Note: the PDK is modified. The flow below ran on ASAP7 with modified .lib files, in which the cells' delays, pin capacitances and power were randomly rescaled. The results are therefore not those of the original ASAP7. The other PDK files (.lef, .gds, wire RC) are unchanged.

## src/rtl/usb_tx_pkg.sv

```systemverilog
// Shared types and constants for the USB transmit line encoder.
package usb_tx_pkg;

    localparam int DEF_CLKS_PER_BIT = 8;
    localparam int MAX_ONES         = 6;

    // {dplus, dminus}
    localparam logic [1:0] LINE_J   = 2'b10;
    localparam logic [1:0] LINE_K   = 2'b01;
    localparam logic [1:0] LINE_SE0 = 2'b00;

    typedef enum logic [2:0] {
        ST_IDLE,
        ST_DATA,
        ST_STUFF,
        ST_SE0_A,
        ST_SE0_B,
        ST_EOP_J
    } tx_enc_state_t;

    function automatic logic [1:0] line_of(input tx_enc_state_t st, input logic lvl_j);
        case (st)
            ST_SE0_A, ST_SE0_B: return LINE_SE0;
            ST_DATA, ST_STUFF:  return lvl_j ? LINE_J : LINE_K;
            default:            return LINE_J;
        endcase
    endfunction

endpackage

```

## src/rtl/usb_bit_timer.sv

```systemverilog
// Modulo-CLKS_PER_BIT cycle counter; o_boundary flags the last cycle of a bit period.
module usb_bit_timer
    import usb_tx_pkg::*;
#(
    parameter int CLKS_PER_BIT = DEF_CLKS_PER_BIT,
    parameter int CNT_W        = $clog2(CLKS_PER_BIT)
) (
    input  logic             clk,
    input  logic             rst,
    input  logic             i_clear,
    output logic [CNT_W-1:0] o_count,
    output logic             o_boundary
);

    localparam logic [CNT_W-1:0] LAST = CNT_W'(CLKS_PER_BIT - 1);

    logic [CNT_W-1:0] r_count;

    always_ff @(posedge clk or posedge rst) begin
        if (rst) begin
            r_count <= '0;
        end else if (i_clear || (r_count == LAST)) begin
            r_count <= '0;
        end else begin
            r_count <= r_count + CNT_W'(1);
        end
    end

    assign o_count    = r_count;
    assign o_boundary = (r_count == LAST);

endmodule

```

## src/rtl/usb_tx_encoder.sv

```systemverilog
// USB serial line encoder: bit timing, NRZI, bit stuffing and SE0/SE0/J end-of-packet.
// Bit stuffing is built only when USB_TX_BIT_STUFF_EN is defined.
//
// state    | meaning
// IDLE     | line J, counters clear, waiting for enable
// DATA     | driving a consumed data bit
// STUFF    | driving an inserted stuff bit (no tx_bit consumed)
// SE0_A/B  | two SE0 bit periods of the EOP
// EOP_J    | final J bit period of the EOP
module usb_tx_encoder
    import usb_tx_pkg::*;
#(
    parameter int CLKS_PER_BIT = DEF_CLKS_PER_BIT
) (
    input  logic clk,
    input  logic rst,
    input  logic enable,
    input  logic tx_bit,
    input  logic eop,
    output logic bit_tick,
    output logic stuffing,
    output logic dplus,
    output logic dminus,
    output logic eop_done,
    output logic busy
);

    localparam int               CNT_W        = $clog2(CLKS_PER_BIT);
    localparam logic [CNT_W-1:0] CNT_PRE_LAST = CNT_W'(CLKS_PER_BIT - 2);

    tx_enc_state_t    r_state, w_next_state;
    logic             r_level, w_next_level;
    logic             r_eop_pend, r_eop_done, r_busy;
    logic [1:0]       r_line;
    logic             w_eop_clr, w_tick, w_stuff_due, w_timer_clr, w_boundary;
    logic [CNT_W-1:0] w_count;

    assign w_timer_clr = (r_state == ST_IDLE);

    usb_bit_timer #(
        .CLKS_PER_BIT (CLKS_PER_BIT),
        .CNT_W        (CNT_W)
    ) u_bit_timer (
        .clk        (clk),
        .rst        (rst),
        .i_clear    (w_timer_clr),
        .o_count    (w_count),
        .o_boundary (w_boundary)
    );

`ifdef USB_TX_BIT_STUFF_EN
    logic [2:0] r_ones, w_next_ones;
    logic       r_stuffing, w_to_stuff;

    assign w_stuff_due = (r_ones == 3'(MAX_ONES));
    assign w_to_stuff  = w_boundary && w_stuff_due &&
                         ((r_state == ST_DATA) || (r_state == ST_STUFF));

    always_comb begin
        w_next_ones = r_ones;
        if (r_state == ST_IDLE) begin
            w_next_ones = (enable && tx_bit) ? 3'd1 : 3'd0;
        end else if (w_to_stuff) begin
            w_next_ones = 3'd0;
        end else if (w_tick) begin
            w_next_ones = tx_bit ? (r_ones + 3'd1) : 3'd0;
        end
    end

    always_ff @(posedge clk or posedge rst) begin
        if (rst) begin
            r_ones     <= 3'd0;
            r_stuffing <= 1'b0;
        end else begin
            r_ones     <= w_next_ones;
            r_stuffing <= (w_next_state == ST_STUFF);
        end
    end

    assign stuffing = r_stuffing;
`else
    assign w_stuff_due = 1'b0;
    assign stuffing    = 1'b0;
`endif

    // r_level: 1 = J, 0 = K. A consumed 0 toggles the line, a 1 holds it.
    always_comb begin
        w_next_state = r_state;
        w_next_level = r_level;
        w_tick       = 1'b0;
        w_eop_clr    = 1'b0;
        case (r_state)
            ST_IDLE: begin
                w_next_level = 1'b1;
                if (enable) begin
                    w_tick       = 1'b1;
                    w_next_state = ST_DATA;
                    if (!tx_bit) w_next_level = 1'b0;
                end
            end
            ST_DATA, ST_STUFF: begin
                if (w_boundary) begin
                    if (w_stuff_due) begin
                        w_next_state = ST_STUFF;
                        w_next_level = ~r_level;
                    end else if (r_eop_pend || !enable) begin
                        w_next_state = ST_SE0_A;
                        w_eop_clr    = 1'b1;
                        w_next_level = 1'b1;
                    end else begin
                        w_tick       = 1'b1;
                        w_next_state = ST_DATA;
                        if (!tx_bit) w_next_level = ~r_level;
                    end
                end
            end
            ST_SE0_A: if (w_boundary) w_next_state = ST_SE0_B;
            ST_SE0_B: if (w_boundary) w_next_state = ST_EOP_J;
            ST_EOP_J: if (w_boundary) w_next_state = ST_IDLE;
            default:  w_next_state = ST_IDLE;
        endcase
    end

    always_ff @(posedge clk or posedge rst) begin
        if (rst) begin
            r_state    <= ST_IDLE;
            r_level    <= 1'b1;
            r_line     <= LINE_J;
            r_busy     <= 1'b0;
            r_eop_done <= 1'b0;
            r_eop_pend <= 1'b0;
        end else begin
            r_state    <= w_next_state;
            r_level    <= w_next_level;
            r_line     <= line_of(w_next_state, w_next_level);
            r_busy     <= (w_next_state != ST_IDLE);
            r_eop_done <= (r_state == ST_EOP_J) && (w_count == CNT_PRE_LAST);
            // A new request in the same cycle as the clear must not be lost.
            if (eop && (r_state != ST_IDLE)) begin
                r_eop_pend <= 1'b1;
            end else if (w_eop_clr) begin
                r_eop_pend <= 1'b0;
            end
        end
    end

    assign bit_tick = w_tick;
    assign dplus    = r_line[1];
    assign dminus   = r_line[0];
    assign busy     = r_busy;
    assign eop_done = r_eop_done;

endmodule

```

## config.mk

```make
export PLATFORM = asap7
export DESIGN_NAME = usb_tx_encoder
export DESIGN_NICKNAME = d
export VERILOG_FILES = /design/src/rtl/usb_tx_pkg.sv /design/src/rtl/usb_bit_timer.sv /design/src/rtl/usb_tx_encoder.sv
export SDC_FILE = /design/constraint.sdc
export NUM_CORES = 1
export LEC_CHECK = 0
export BC_NLDM_LIB_FILES = /design/modified/asap7sc7p5t_AO_RVT_FF_nldm_211120.lib /design/modified/asap7sc7p5t_INVBUF_RVT_FF_nldm_220122.lib /design/modified/asap7sc7p5t_OA_RVT_FF_nldm_211120.lib /design/modified/asap7sc7p5t_SIMPLE_RVT_FF_nldm_211120.lib /design/modified/asap7sc7p5t_SEQ_RVT_FF_nldm_220123.lib
export BUFFER_PORTS_ARGS = -buffer_cell BUFx2_ASAP7_75t_R
export CORE_MARGIN = 2.5
export CORE_UTILIZATION = 50
export CORNER = BC
export DETAILED_ROUTE_END_ITERATION = 12
export GPL_TIMING_DRIVEN = 0
export PLACE_DENSITY = 0.69
export REMOVE_ABC_BUFFERS = 1
export SETUP_SLACK_MARGIN = 50.0
export SYNTH_ARGS = -nofsm -noshare
export SYNTH_HDL_FRONTEND = slang
export SYNTH_SLANG_ARGS = --single-unit
```

## constraint.sdc

```tcl
# times in ps, capacitances in fF
create_clock -name clk -period 266 [get_ports clk]
set_clock_uncertainty 5 [all_clocks]
set_input_delay 26.6 -clock clk [delete_from_list [all_inputs] [get_ports clk]]
set_output_delay 26.6 -clock clk [all_outputs]
set_load 0.5 [all_outputs]
```

## asap7_excerpts/config.mk

```make
# From asap7/config.mk (excerpt)
# The design's config.mk overrides what is set with ?=.
export DONT_USE_CELLS          = *x1p*_ASAP7* *xp*_ASAP7*
export DONT_USE_CELLS          += SDF* ICG*
export MIN_ROUTING_LAYER       ?= M2
export MIN_CLK_ROUTING_LAYER   ?= M4
export MAX_ROUTING_LAYER       ?= M7
```

## asap7_excerpts/tech.lef

```lef
# From asap7/lef/asap7_tech_1x_201209.lef (excerpt)
LAYER M1
  TYPE ROUTING ;
  DIRECTION VERTICAL ;
  PITCH 0.036 ;
  WIDTH 0.018 ;
END M1
LAYER M2
  TYPE ROUTING ;
  DIRECTION HORIZONTAL ;
  WIDTH 0.018 ;
  PITCH 0.045 0.036 ;
END M2
LAYER M3
  TYPE ROUTING ;
  DIRECTION VERTICAL ;
  PITCH 0.036 ;
  WIDTH 0.018 ;
END M3
LAYER M4
  TYPE ROUTING ;
  DIRECTION HORIZONTAL ;
  PITCH 0.048 ;
  WIDTH 0.024 ;
END M4
LAYER M5
  TYPE ROUTING ;
  DIRECTION VERTICAL ;
  PITCH 0.048 ;
  WIDTH 0.024 ;
END M5
LAYER M6
  TYPE ROUTING ;
  DIRECTION HORIZONTAL ;
  PITCH 0.064 ;
  WIDTH 0.032 ;
END M6
LAYER M7
  TYPE ROUTING ;
  DIRECTION VERTICAL ;
  PITCH 0.064 ;
  WIDTH 0.032 ;
  TYPE ROUTING ;
  DIRECTION VERTICAL ;
END M7
# From asap7/lef/asap7sc7p5t_28_R_1x_220121a.lef (excerpt)
SITE asap7sc7p5t
  CLASS CORE ;
  SIZE 0.054 BY 0.270 ;
END asap7sc7p5t
```

## asap7_excerpts/setRC.tcl

```tcl
# From asap7/setRC.tcl (excerpt)
# Resistance in kohm and capacitance in fF, per um of wire. Final timing uses extracted values instead.
set_layer_rc -layer M2 -resistance 4.62311E-02 -capacitance 1.84542E-01
set_layer_rc -layer M3 -resistance 3.63251E-02 -capacitance 1.53955E-01
set_layer_rc -layer M4 -resistance 2.03083E-02 -capacitance 1.89434E-01
set_layer_rc -layer M5 -resistance 1.93005E-02 -capacitance 1.71593E-01
set_layer_rc -layer M6 -resistance 1.18619E-02 -capacitance 1.76146E-01
set_layer_rc -layer M7 -resistance 1.25311E-02 -capacitance 1.47030E-01
set_wire_rc -signal -resistance 3.23151E-02 -capacitance 1.73323E-01
set_wire_rc -clock -resistance 5.13971E-02 -capacitance 1.44549E-01
```

## asap7_excerpts/modified/cells.lib

```liberty
/* modified .lib: these are not the original PDK's values */
/* An excerpt, not the whole library; the values are the modified ones that the flow read. Cells:
   for some kinds of gate, the type with the most total area after synthesis of run 1. It also
   covers part of the worst setup path after layout of run 1. Some of that path's arcs have their
   delay table, with only the index points near the path's slews and loads. The other tables are
   samples, cut to their first index points. All files have the units and conditions of the first.
   Everything else is left out. */
/* /design/modified/asap7sc7p5t_AO_RVT_FF_nldm_211120.lib (modified) */
library (asap7sc7p5t_AO_RVT_FF_nldm_211120) {
  delay_model : table_lookup;
  capacitive_load_unit (1,ff);
  leakage_power_unit : "1pW";
  time_unit : "1ps";
  voltage_unit : "1V";
  nom_voltage : 0.77;
  lu_table_template (delay_template_7x7_x1) {
    variable_1 : input_net_transition;
    variable_2 : total_output_net_capacitance;
  }
  power_lut_template (power_template_7x7_x1) {
    variable_1 : input_transition_time;
    variable_2 : total_output_net_capacitance;
  }
  cell (AO21x1_ASAP7_75t_R) {
    area : 0.08748;
    leakage_power () {
      value : 113.181;
    }
    pin (Y) {
      direction : output;
      function : "(A1 * A2) + (B)";
      timing () {
        related_pin : "A1";
        timing_sense : positive_unate;
        timing_type : combinational;
        cell_rise (delay_template_7x7_x1) {
          index_1 ("5, 10");
          index_2 ("0.72, 1.44");
          values ( \
            "13.5361, 16.0332", \
            "14.4999, 17.0011" \
          );
        }
      }
      internal_power () {
        related_pin : "B";
        when : "(!A1 * !A2)";
        rise_power (power_template_7x7_x1) {
          index_1 ("5, 10, 20");
          index_2 ("0.72, 1.44, 2.88");
          values ( \
            "0.225459, 0.236066, 0.245264", \
            "0.214633, 0.223361, 0.232882", \
            "0.208295, 0.216206, 0.226261" \
          );
        }
      }
    }
    pin (A1) {
      direction : input;
      capacitance : 0.632408;
      rise_capacitance : 0.632408;
      fall_capacitance : 0.623829;
    }
    pin (A2) {
      direction : input;
      capacitance : 0.646856;
      rise_capacitance : 0.646856;
      fall_capacitance : 0.646681;
    }
    pin (B) {
      direction : input;
      capacitance : 0.647152;
      rise_capacitance : 0.639354;
      fall_capacitance : 0.647152;
    }
  }
}
/* /design/modified/asap7sc7p5t_INVBUF_RVT_FF_nldm_220122.lib (modified) */
library (asap7sc7p5t_INVBUF_RVT_FF_nldm_211120) {
  lu_table_template (delay_template_7x7_x1) {
    variable_1 : input_net_transition;
    variable_2 : total_output_net_capacitance;
  }
  cell (BUFx2_ASAP7_75t_R) {
    area : 0.0729;
    leakage_power () {
      value : 64.3642;
    }
    pin (Y) {
      direction : output;
      function : "A";
      timing () {
        related_pin : "A";
        timing_sense : positive_unate;
        timing_type : combinational;
        cell_rise (delay_template_7x7_x1) {
          index_1 ("5, 10");
          index_2 ("1.44, 2.88, 5.76");
          values ( \
            "11.4214, 13.4798, 17.1297", \
            "12.7938, 14.8469, 18.4991" \
          );
        }
      }
    }
    pin (A) {
      direction : input;
      capacitance : 0.490486;
      rise_capacitance : 0.490486;
      fall_capacitance : 0.4902;
    }
  }
  cell (INVx1_ASAP7_75t_R) {
    area : 0.04374;
    leakage_power () {
      value : 34.8993;
    }
    pin (Y) {
      direction : output;
      function : "!A";
      timing () {
        related_pin : "A";
        timing_sense : negative_unate;
        timing_type : combinational;
        cell_rise (delay_template_7x7_x1) {
          index_1 ("5, 10");
          index_2 ("0.72, 1.44, 2.88");
          values ( \
            "5.5599, 7.67398, 11.8137", \
            "7.14212, 9.4742, 13.5953" \
          );
        }
      }
    }
    pin (A) {
      direction : input;
      capacitance : 0.615344;
      rise_capacitance : 0.61531;
      fall_capacitance : 0.615344;
    }
  }
}
/* /design/modified/asap7sc7p5t_OA_RVT_FF_nldm_211120.lib (modified) */
library (asap7sc7p5t_OA_RVT_FF_nldm_211120) {
  lu_table_template (delay_template_7x7_x1) {
    variable_1 : input_net_transition;
    variable_2 : total_output_net_capacitance;
  }
  power_lut_template (power_template_7x7_x1) {
    variable_1 : input_transition_time;
    variable_2 : total_output_net_capacitance;
  }
  cell (OA211x2_ASAP7_75t_R) {
    area : 0.11664;
    leakage_power () {
      value : 163.706;
    }
    pin (Y) {
      direction : output;
      function : "(A1 * B * C) + (A2 * B * C)";
      timing () {
        related_pin : "A2";
        timing_sense : positive_unate;
        timing_type : combinational;
        cell_fall (delay_template_7x7_x1) {
          index_1 ("10, 20");
          index_2 ("1.44, 2.88");
          values ( \
            "31.5671, 35.3004", \
            "35.6664, 39.4002" \
          );
        }
      }
      internal_power () {
        related_pin : "C";
        when : "(!A1 * A2 * B)";
        rise_power (power_template_7x7_x1) {
          index_1 ("5, 10");
          index_2 ("1.44, 2.88, 5.76");
          values ( \
            "0.324107, 0.33258, 0.345621", \
            "0.321102, 0.329288, 0.342441" \
          );
        }
      }
    }
    pin (A1) {
      direction : input;
      capacitance : 0.362581;
      rise_capacitance : 0.359548;
      fall_capacitance : 0.362581;
    }
    pin (A2) {
      direction : input;
      capacitance : 0.382181;
      rise_capacitance : 0.381945;
      fall_capacitance : 0.382181;
    }
    pin (B) {
      direction : input;
      capacitance : 0.292801;
      rise_capacitance : 0.292801;
      fall_capacitance : 0.288295;
    }
    pin (C) {
      direction : input;
      capacitance : 0.299665;
      rise_capacitance : 0.299665;
      fall_capacitance : 0.294225;
    }
  }
}
/* /design/modified/asap7sc7p5t_SIMPLE_RVT_FF_nldm_211120.lib (modified) */
library (asap7sc7p5t_SIMPLE_RVT_FF_nldm_250407) {
  lu_table_template (delay_template_7x7) {
    variable_1 : input_net_transition;
    variable_2 : total_output_net_capacitance;
  }
  cell (AND2x2_ASAP7_75t_R) {
    area : 0.08748;
    cell_leakage_power : 106.926;
    leakage_power () {
      value : 106.926;
    }
    pin (Y) {
      direction : output;
      function : "(A * B)";
      timing () {
        related_pin : "A";
        timing_sense : positive_unate;
        timing_type : combinational;
        cell_rise (delay_template_7x7) {
          index_1 ("5, 10");
          index_2 ("1.44, 2.88, 5.76");
          values ( \
            "14.953, 17.5134, 21.9301", \
            "15.9511, 18.509, 22.9199" \
          );
        }
      }
    }
    pin (A) {
      direction : input;
      capacitance : 0.508974;
      rise_capacitance : 0.508974;
      fall_capacitance : 0.498812;
    }
    pin (B) {
      direction : input;
      capacitance : 0.51931;
      rise_capacitance : 0.518525;
      fall_capacitance : 0.51931;
    }
  }
  cell (NAND3x1_ASAP7_75t_R) {
    area : 0.16038;
    cell_leakage_power : 126.629;
    leakage_power () {
      value : 126.629;
    }
    pin (Y) {
      direction : output;
      function : "(!A) + (!B) + (!C)";
      timing () {
        related_pin : "A";
        timing_sense : negative_unate;
        timing_type : combinational;
        cell_rise (delay_template_7x7) {
          index_1 ("5, 10");
          index_2 ("0.72, 1.44, 2.88");
          values ( \
            "9.1972, 11.9799, 17.2427", \
            "11.2604, 13.9762, 19.2432" \
          );
        }
      }
    }
    pin (A) {
      direction : input;
      capacitance : 0.966062;
      rise_capacitance : 0.963064;
      fall_capacitance : 0.966062;
    }
    pin (B) {
      direction : input;
      capacitance : 0.939733;
      rise_capacitance : 0.939733;
      fall_capacitance : 0.909214;
    }
    pin (C) {
      direction : input;
      capacitance : 0.906719;
      rise_capacitance : 0.906719;
      fall_capacitance : 0.872923;
    }
  }
  cell (NOR2x1_ASAP7_75t_R) {
    area : 0.08748;
    cell_leakage_power : 36.6983;
    leakage_power () {
      value : 36.6983;
    }
    pin (Y) {
      direction : output;
      function : "(!A * !B)";
      timing () {
        related_pin : "A";
        timing_sense : negative_unate;
        timing_type : combinational;
        cell_rise (delay_template_7x7) {
          index_1 ("5, 10");
          index_2 ("0.72, 1.44");
          values ( \
            "9.67885, 12.3736", \
            "11.4174, 14.1981" \
          );
        }
      }
    }
    pin (A) {
      direction : input;
      capacitance : 0.784397;
      rise_capacitance : 0.75798;
      fall_capacitance : 0.784397;
    }
    pin (B) {
      direction : input;
      capacitance : 0.795017;
      rise_capacitance : 0.795017;
      fall_capacitance : 0.793606;
    }
  }
  cell (OR2x2_ASAP7_75t_R) {
    area : 0.08748;
    cell_leakage_power : 112.139;
    leakage_power () {
      value : 112.139;
    }
    pin (Y) {
      direction : output;
      function : "(A) + (B)";
    }
    pin (A) {
      direction : input;
      capacitance : 0.38466;
      rise_capacitance : 0.376212;
      fall_capacitance : 0.38466;
    }
    pin (B) {
      direction : input;
      capacitance : 0.383268;
      rise_capacitance : 0.383268;
      fall_capacitance : 0.382886;
    }
  }
  cell (OR3x2_ASAP7_75t_R) {
    area : 0.10206;
    pin (Y) {
      direction : output;
      function : "(A) + (B) + (C)";
      timing () {
        related_pin : "C";
        timing_sense : positive_unate;
        timing_type : combinational;
        cell_fall (delay_template_7x7) {
          index_1 ("10, 20, 40");
          index_2 ("1.44, 2.88, 5.76");
          values ( \
            "40.2647, 44.9051, 52.4012", \
            "42.9666, 47.6008, 55.108", \
            "47.6652, 52.3978, 60.0118" \
          );
        }
      }
    }
    pin (A) {
      direction : input;
      capacitance : 0.438563;
      rise_capacitance : 0.438563;
      fall_capacitance : 0.437869;
    }
    pin (B) {
      direction : input;
      capacitance : 0.4108;
      rise_capacitance : 0.402866;
      fall_capacitance : 0.4108;
    }
    pin (C) {
      direction : input;
      capacitance : 0.431083;
      rise_capacitance : 0.422347;
      fall_capacitance : 0.431083;
    }
  }
  cell (OR4x1_ASAP7_75t_R) {
    area : 0.10206;
    pin (Y) {
      direction : output;
      function : "(A) + (B) + (C) + (D)";
      timing () {
        related_pin : "A";
        timing_sense : positive_unate;
        timing_type : combinational;
        cell_fall (delay_template_7x7) {
          index_1 ("10, 20, 40");
          index_2 ("0.72, 1.44, 2.88");
          values ( \
            "36.1711, 40.7484, 48.2193", \
            "40.4715, 45.0266, 52.4899", \
            "48.2266, 52.9422, 60.5397" \
          );
        }
      }
    }
    pin (A) {
      direction : input;
      capacitance : 0.440143;
      rise_capacitance : 0.440143;
      fall_capacitance : 0.439105;
    }
    pin (B) {
      direction : input;
      capacitance : 0.411142;
      rise_capacitance : 0.403436;
      fall_capacitance : 0.411142;
    }
    pin (C) {
      direction : input;
      capacitance : 0.410264;
      rise_capacitance : 0.401776;
      fall_capacitance : 0.410264;
    }
    pin (D) {
      direction : input;
      capacitance : 0.422397;
      rise_capacitance : 0.413169;
      fall_capacitance : 0.422397;
    }
  }
  cell (TIEHIx1_ASAP7_75t_R) {
    area : 0.04374;
    cell_leakage_power : 0.700525;
    leakage_power () {
      value : 0.700525;
    }
    pin (H) {
      direction : output;
      function : "1";
    }
  }
  cell (XOR2x2_ASAP7_75t_R) {
    area : 0.16038;
    cell_leakage_power : 241.312;
    leakage_power () {
      value : 241.312;
    }
    pin (Y) {
      direction : output;
      function : "(A * !B) + (!A * B)";
      timing () {
        related_pin : "A";
        timing_sense : non_unate;
        timing_type : combinational;
        cell_rise (delay_template_7x7) {
          index_1 ("5, 10, 20");
          index_2 ("1.44, 2.88, 5.76");
          values ( \
            "34.7369, 38.6246, 45.2426", \
            "36.9435, 40.8373, 47.454", \
            "40.781, 44.6781, 51.2989" \
          );
        }
      }
    }
    pin (A) {
      direction : input;
      capacitance : 0.936076;
      rise_capacitance : 0.863596;
      fall_capacitance : 0.936076;
    }
    pin (B) {
      direction : input;
      capacitance : 1.01684;
      rise_capacitance : 1.01684;
      fall_capacitance : 1.01069;
    }
  }
}
/* /design/modified/asap7sc7p5t_SEQ_RVT_FF_nldm_220123.lib (modified) */
library (asap7sc7p5t_SEQ_RVT_FF_nldm_220123) {
  lu_table_template (delay_template_7x7) {
    variable_1 : input_net_transition;
    variable_2 : total_output_net_capacitance;
  }
  power_lut_template (passive_power_template_7x1) {
    variable_1 : input_transition_time;
  }
  cell (DFFASRHQNx1_ASAP7_75t_R) {
    area : 0.37908;
    leakage_power () {
      value : 247.872;
    }
    pin (QN) {
      direction : output;
      function : "IQN";
      timing () {
        related_pin : "CLK";
        timing_sense : non_unate;
        timing_type : rising_edge;
        cell_fall (delay_template_7x7) {
          index_1 ("5, 10, 20");
          index_2 ("2.88, 5.76");
          values ( \
            "47.2242, 56.9538", \
            "48.7774, 58.5041", \
            "51.6101, 61.3373" \
          );
        }
      }
    }
    pin (CLK) {
      direction : input;
      capacitance : 0.4629;
      rise_capacitance : 0.4629;
      fall_capacitance : 0.462721;
      internal_power () {
        when : "(!D * !RESETN * !SETN * !QN)";
        rise_power (passive_power_template_7x1) {
          index_1 ("5, 10, 20");
          values ( \
            "0.59541, 0.586795, 0.57845" \
          );
        }
      }
    }
    pin (D) {
      direction : input;
      capacitance : 0.573555;
      rise_capacitance : 0.573555;
      fall_capacitance : 0.57087;
    }
    pin (RESETN) {
      direction : input;
      capacitance : 0.738676;
      rise_capacitance : 0.738676;
      fall_capacitance : 0.736279;
    }
    pin (SETN) {
      direction : input;
      capacitance : 1.0713;
      rise_capacitance : 1.06914;
      fall_capacitance : 1.0713;
    }
    ff (IQN,IQNN) {
      clear : "!SETN";
      clocked_on : "CLK";
      next_state : "!D";
      preset : "!RESETN";
    }
  }
}
```

Results with the modified .lib:
== Use of the excerpt's cells after synthesis of run 1 ==
{| class="wikitable"
|+ Cells by type
! library cell !! number !! area of all instances (um^2)
|-
| DFFASRHQNx1 || 12 || 4.549
|-
| AO21x1 || 8 || 0.700
|-
| OA211x2 || 5 || 0.583
|-
| INVx1 || 13 || 0.569
|-
| AND2x2 || 5 || 0.437
|-
| BUFx2 || 5 || 0.364
|-
| NAND3x1 || 2 || 0.321
|-
| XOR2x2 || 2 || 0.321
|-
| NOR2x1 || 3 || 0.262
|-
| OR2x2 || 3 || 0.262
|-
| OR4x1 || 2 || 0.204
|-
| OR3x2 || 1 || 0.102
|-
| TIEHIx1 || 1 || 0.044
|-
| other types (14) || 19 || 2.114
|-
| total || 81 || 10.833
|}

== Worst setup path after layout of run 1, arc by arc ==
Extracted parasitics: loads include the wires, and delays are computed at the effective capacitance, not at the whole load.

* Kind: register -> register
* Clock arrival at the launching flip-flop: 25.3 ps

{| class="wikitable"
|+ Arcs
! library cell !! arc !! edges !! wire delay to the input (ps) !! input slew (ps) !! load capacitance (fF) !! arc delay (ps)
|-
| DFFASRHQNx1 || CLK->QN || rise->fall || 0.0 || 12.9 || 3.32 || 51.0
|-
| OR3x2 || C->Y || fall->fall || 0.2 || 29.9 || 2.30 || 48.0
|-
| OR4x1 || A->Y || fall->fall || 0.1 || 20.1 || 0.35 || 38.2
|-
| OA211x2 || C->Y || fall->fall || 0.0 || 12.5 || 0.91 || 38.0
|-
| OA211x2 || A2->Y || fall->fall || 0.1 || 13.0 || 0.64 || 30.7
|}

* Arrival time: 231.8 ps
* Required time: 281.6 ps
* Slack: 49.9 ps

Results with the modified .lib:
==> results of run 1 <==
## cell families (layout without fill, tap and decap cells)
logic type	count (synthesis)	in the layout	synth area share
and+or+nand+nor	26	26	0.2396
AOI/OAI and AO/OA	19	19	0.1884
buffers and inverters	19	41	0.09960
DFF	12	12	0.4199
xor gates and xnor gates	3	3	0.04441
other	2	13	0.008075
## worst reg2reg max path: cells and delay by family, from the launching register on
kind	cells	stage delay (ps)
DFF	1	51
AOI/OAI and AO/OA	2	69
and+or+nand+nor	2	87
## per-stage QoR
step / total power, W / setup slack (ps) / cells / hold WS (ps) / utilization
6_report: 0.0005736 / 49.87 / 146 / 8.318 / 0.7132
3_5_place_dp: 0.0004712 / 28.17 / 127 / 36.80 / 0.6250
3_3_place_gp: 0.0004691 / 28.96 / 127 / 36.56 / 0.6250
5_1_grt: 0.0005893 / 46.22 / 146 / 6.993 / 0.7132
2_1_floorplan: 0.0004422 / 38.63 / 86 / 23.34 / -
4_1_cts: 0.0005332 / 42.16 / 139 / 7.955 / 0.6757
## sequential cells by signal (all words and copies together), names as in the netlist
register	flops
r_state	3
eop_done	1
r_line	2
u_bit_timer.o_count	3
r_level	1
r_eop_pend	1
busy	1
## cell type report
type                    instances  area, µm²
clock buffers                   3     0.2187
tie cells                      13     0.5686
well taps                      32     0.9331
fillers                       108      5.686
inverters                      13     0.5686
flip-flops and latches         12      4.549
repair buffers                 25      2.056
multi-input cells              48      5.249
## repair_timing
action | 4_1_cts | 5_1_grt
pin swaps | 1 | 4
gates resized for setup | 0 | 1
setup buffers | 9 | 7
setup endpoints to repair | 2 | 1
## metal layers
metal | track usage | share of wire
M3 | 0.05035 | 0.44
M4 | 0.01791 | 0.15
M6 | 0 | 0
M2 | 0.06216 | 0.37
M7 | 0 | 0
M5 | 0.01132 | 0.019
## cell usage in the layout (no fill, tap or decap), types with 2 or more instances in the layout
cell type / synthesis / layout
AND2x2: 5 / 5
AND3x1: 3 / 3
AND4x1: 2 / 2
AO21x1: 8 / 8
AO22x1: 2 / 2
BUFx2: 5 / 12
BUFx3: 0 / 16
DFFASRHQNx1: 12 / 12
INVx1: 13 / 13
NAND2x1: 2 / 2
NOR2x1: 3 / 3
OA211x2: 5 / 5
OR2x2: 3 / 3
OR4x1: 2 / 2
TIEHIx1: 1 / 12
XOR2x2: 2 / 2
## power by group through the flow
| stage | Combinational, W | Sequential, W | Clock, W |
|---|---|---|---|
| floorplan | 0.000210 | 0.000232 | 0 |
| global placement | 0.000231 | 0.000238 | 0 |
| detailed placement | 0.000232 | 0.000239 | 0 |
| CTS | 0.000274 | 0.000223 | 0.0000362 |
| global route | 0.000325 | 0.000225 | 0.0000394 |
| finish | 0.000315 | 0.000223 | 0.0000361 |
## worst paths after layout
path | start | endpoint | depth (start not counted)
max | u_bit_timer.o_count[1]$_DFF_PP0_ | r_line[0]$_DFF_PP0_ | 4
min | eop | r_eop_pend$_DFFE_PP0P_ | 2
max reg2reg | u_bit_timer.o_count[1]$_DFF_PP0_ | r_line[0]$_DFF_PP0_ | 4
min reg2reg | u_bit_timer.o_count[0]$_DFF_PP0_ | eop_done$_DFF_PP0_ | 2
max in group asynchronous | rst | r_line[1]$_DFF_PP1_ | 2
min in group asynchronous | rst | r_state[1]$_DFF_PP0_ | 2
==> flow_metrics.py, run 1 <==
metrics = {
    "power": {
        "peakVddDrop_uv": 12890,
        "p_int_w": 0.0004243,
        "p_leak_nw": 8.619,
        "combPwrFrac": 0.549,
        "netSwitchingFraction": 0.2602,
        "power.switching_w": 0.0001493,
        "power_frac_clock": 0.063,
        "seqPwrFrac": 0.388,
        "p_per_area_nw_per_um2": 40560,
    },
    "synth": {
        "synth_area_leader_cell": "DFFASRHQNx1",
        "synth_area_per_cell_um2": 0.1337,
        "postSynthRegisterBits": 12,
        "ys.warnings.count": 1,
        "yosysUniqueCellTypes": 27,
        "ys_seq_area_frac": 0.4199,
        "async_flop_share": 1.000,
        "synthTopCellsByCount": "13 x INVx1, 12 x DFFASRHQNx1, 8 x AO21x1",
        "ys_top_cells_by_area": "DFFASRHQNx1 42%, AO21x1 6.5%, OA211x2 5.4%",
        "syn_inst": 81,
        "syn-cell-area_um2": 10.83,
        "synth-main-ff-cell": "DFFASRHQNx1",
        "synth_most_common_cell": "INVx1",
        "yosysTopAreaCellShare": 0.4199,
    },
    "grt": {
        "grtUsageTotal": 0.02884,
        "gr-total-overflow": 0,
        "grt_pass1_vias": 720,
        "grt_pass1_wl_um": 334,
        "grt_max_degree": 14,
    },
    "detailed_routing": {
        "dr_wl_m3_um": 94,
        "vias": 813,
        "drtIter0Drc": 28,
        "first_pass_iters": 2,
        "m4_length_um": 33,
        "wl_m2_um": 79,
        "routed_wl_um": 213,
        "final_antenna_net_count": 0,
        "drc": 0,
        "post_drt_via_cell_ratio": 5.568,
        "wl_per_cell_um": 1.459,
    },
    "worst_setup_path": {
        "cp.buffers_inverters": 0,
        "cp.arrival_ps": 232,
        "worst_ep_required_time_ps": 282,
        "critPathMaxFanout": 5,
        "start_kind": "flop",
        "crit_top_cell": "OA211x2",
        "slowest_stage": "DFFASRHQNx1",
        "cp_top_family": "simple AND/OR/NAND/NOR gates",
        "critPathKind": "reg -> reg",
        "endpoint_kind": "flop",
        "reg2reg_slack_ps": 50,
        "cp_cell_sequence": "OR3x2 -> OR4x1 -> OA211x2 -> OA211x2",
        "crit_path_max_incr_delay_ps": 51,
    },
    "clocking": {
        "path_clk_slew_ps": 13,
        "clock-sinks": 12,
        "clock_path_buffers": 2,
        "h-tree-depth": 1,
        "cts_root_buf": "BUFx2",
        "holdBufCountCts": 0,
        "numCtsBuffers": 3,
        "clock_latency_ps": 25,
        "tritoncts": "done",
    },
    "floorplanning": {
        "start_util": 0.5463,
        "die-area_um2": 93.20,
        "rows": 16,
        "ios": 11,
        "die_h_um": 9.654,
        "core_area_um2": 19.83,
        "die_x_um": 9.654,
    },
    "cells_and_area": {
        "areaGrowthSynthToFinish_pct": 30.55,
        "num_antenna_cells": 0,
        "fin_nets": 121,
        "layout-drive-gt1-share": 0.4211,
        "fin_area_um2": 14.14,
    },
    "hold_path": {
        "hold_class": "in -> reg",
    },
    "timing": {
        "setup_viol": 0,
        "hold_viol_final": 0,
        "final_max_slew_viol_count": 0,
        "slew_headroom": 0.7528,
        "rsz0062_at_grt": "true",
        "worst_pin_slew_ps": 79.10,
        "finalCritPeriodShare": 0.8125,
        "fin_crit_ps": 216.1,
        "clock.fmax_mhz": 4627,
        "setup-tns-final_ps": 0,
    },
    "place": {
        "dp_hpwl_um": 139.9,
        "dpl-instance-area_um2": 12.39,
        "gp_congestion": 0.4746,
        "portBuffers": 9,
    },
    "outcome": {
        "status": "finished clean",
    },
    "run": {
        "drv_cap": 0,
    },
}
Note: power is estimated with default switching activity, not from simulation.
==> run 2, diff against run 1 <==
==> constraint.sdc (replaced) <==
# times in ps, capacitances in fF
create_clock -name clk -period 200 [get_ports clk]
set_clock_uncertainty 5 [all_clocks]
set_input_delay 20 -clock clk [delete_from_list [all_inputs] [get_ports clk]]
set_output_delay 20 -clock clk [all_outputs]
set_load 0.5 [all_outputs]
Results with the modified .lib:
==> run 2 against run 1 <==
Clock-buffer cell count is the same. Critical path depth is the same. Non-clock buffer count grew 7. Fmax grew 4.9%. Critical endpoint unchanged. The flow now finishes with violations (setup timing). Utilization grew 6.9 points. Die area is the same. Sequential power grew 26%. Sequential cell count is the same. Design area grew 9.7%.
==> flow_metrics.py, run 2 (synthesis results as in run 1) <==
metrics = {
    "outcome": {
        "status": "finished, violations left",
        "failed_checks": "setup timing",
    },
    "cells_and_area": {
        "fin_area_um2": 15.51,
        "ff_latch_area_um2": 4.549,
        "multi_input_area_um2": 5.686,
        "fin_cells": 153,
        "areaGrowthSynthToFinish_pct": 43.20,
        "final_common_cell": "BUFx3",
        "layout-drive-gt1-share": 0.4959,
        "num_antenna_cells": 0,
        "fin_nets": 128,
        "fillerInstances": 109,
        "layout_common_cells": "19 x BUFx3, 12 x INVx1, 12 x DFFASRHQNx1, 12 x TIEHIx1, 11 x BUFx2",
    },
    "grt": {
        "grtUsagem4": 0.01701,
        "grt_util_m2": 0.06221,
        "grt_pass1_vias": 761,
        "globalRoute.busiestLayer": "M2",
        "grt_max_degree": 13,
        "grtUsageTotal": 0.02915,
        "grt_pass1_wl_um": 343,
        "grtUsagem3": 0.05475,
        "gr-total-overflow": 0,
    },
    "detailed_routing": {
        "m4_length_um": 24,
        "wl_per_cell_um": 1.451,
        "dr_wl_m3_um": 102,
        "drc": 0,
        "vias": 862,
        "first_pass_iters": 4,
        "wl_m2_um": 90,
        "post_drt_via_cell_ratio": 5.634,
        "drtIter0Drc": 22,
        "routed_wl_um": 222,
        "final_antenna_net_count": 0,
    },
    "floorplanning": {
        "ios": 11,
        "start_util": 0.5463,
        "die-area_um2": 93.20,
        "die_h_um": 9.654,
        "die_x_um": 9.654,
        "core_area_um2": 19.83,
        "rows": 16,
    },
    "timing": {
        "setup_viol": 1,
        "setup_slack_ps": -6.023,
        "hold_viol_final": 0,
        "fin_crit_ps": 206.0,
        "worst_pin_slew_ps": 78.12,
        "slew_headroom": 0.7559,
        "clock.fmax_mhz": 4854,
        "final_max_slew_viol_count": 0,
        "finalCritPeriodShare": 1.030,
        "rsz0062_at_grt": "true",
    },
    "power": {
        "p_per_area_nw_per_um2": 54930,
        "peakVddDrop_uv": 16760,
        "p_leak_nw": 9.930,
    },
    "worst_setup_path": {
        "r2r_end": "r_line[0]$_DFF_PP0_",
        "reg2reg_slack_ps": -6,
        "endpoint_kind": "flop",
        "critPathKind": "reg -> reg",
        "start_kind": "flop",
        "r2r-start": "u_bit_timer.o_count[2]$_DFF_PP0_",
        "critPathMaxFanout": 4,
        "worst_ep_required_time_ps": 216,
        "cp.arrival_ps": 222,
        "r2r_cells": 4,
    },
    "hold_path": {
        "hold_start": "eop",
        "worst_hold_path.num_cells": 2,
        "hold_end": "r_eop_pend$_DFFE_PP0P_",
        "hold_class": "in -> reg",
    },
    "place": {
        "dp_hpwl_um": 139.9,
        "dpl-instance-area_um2": 12.39,
        "portBuffers": 9,
        "gp_congestion": 0.4746,
        "dp.cells": 127,
    },
    "clocking": {
        "tritoncts": "done",
        "clock-sinks": 12,
        "cts_root_buf": "BUFx2",
        "holdBufCountCts": 0,
        "numCtsBuffers": 3,
        "path_clk_slew_ps": 13,
        "clock_latency_ps": 25,
        "h-tree-depth": 1,
        "clock_path_buffers": 2,
    },
    "run": {
        "drv_cap": 0,
    },
}
[run 2: per-layer routing]
| metal | share of wire | vias to the layer above |
|---|---|---|
| M1 | - | 333 |
| M2 | 0.41 | 486 |
| M3 | 0.46 | 37 |
| M4 | 0.11 | 6 |
| M5 | 0.018 | 0 |
| M6 | 0 | 0 |
| M7 | 0 | - |
[run 2: worst max path at each step]
| stage | start | end | slack [ps] |
|---|---|---|---|
| final | u_bit_timer.o_count[2]$_DFF_PP0_ | r_line[0]$_DFF_PP0_ | -6 |
| after global routing | u_bit_timer.o_count[2]$_DFF_PP0_ | r_line[0]$_DFF_PP0_ | -10 |
| after CTS | u_bit_timer.o_count[0]$_DFF_PP0_ | r_line[0]$_DFF_PP0_ | -5 |
| after detailed placement | u_bit_timer.o_count[0]$_DFF_PP0_ | r_line[0]$_DFF_PP0_ | -38 |
| after global placement | u_bit_timer.o_count[0]$_DFF_PP0_ | r_line[0]$_DFF_PP0_ | -37 |
| after floorplan | u_bit_timer.o_count[0]$_DFF_PP0_ | r_line[0]$_DFF_PP0_ | -27 |
[run 2: final cells by class]
type                    instances  area share
tie cells                      13     0.03665
repair buffers                 32      0.1917
clock buffers                   3     0.01410
flip-flops and latches         12      0.2932
well taps                      32     0.06015
inverters                      13     0.03759
multi-input cells              48      0.3665
[run 2: worst max-delay path, stage by stage, from the launching register on]
cell and delay, ps:
DFFASRHQNx1 43, OR3x2 46, OR4x1 38, OA211x2 38, OA211x2 30
[run 2: where the power goes]
| part | leakage (nW) | internal (W) | switching, W | total [W] |
|---|---|---|---|---|
| Clock | 0.0965 | 0.0000215 | 0.0000264 | 0.0000480 |
| Combinational | 8.01 | 0.000349 | 0.000174 | 0.000523 |
| Sequential | 1.82 | 0.000259 | 0.0000226 | 0.000282 |
[run 2: timing repair]
action / CTS / global route
gates resized for setup: 7 / 7
pin swaps: 14 / 9
endpoints found under the setup margin: 13 / 10
setup buffers: 15 / 8
[run 2: metrics by stage]
step	setup WS (ps)	TNS [ps]	total power (W)	util	hold slack, ps
2_1_floorplan	-27.37	-27.37	0.0005881	-	16.74
3_3_place_gp	-37.04	-42.53	0.0006239	0.6250	29.96
3_5_place_dp	-37.83	-43.06	0.0006266	0.6250	30.20
4_1_cts	-4.995	-4.995	0.0007775	0.7287	1.345
5_1_grt	-9.927	-10.80	0.0008760	0.7824	0.4468
6_report	-6.023	-6.023	0.0008521	0.7824	1.725
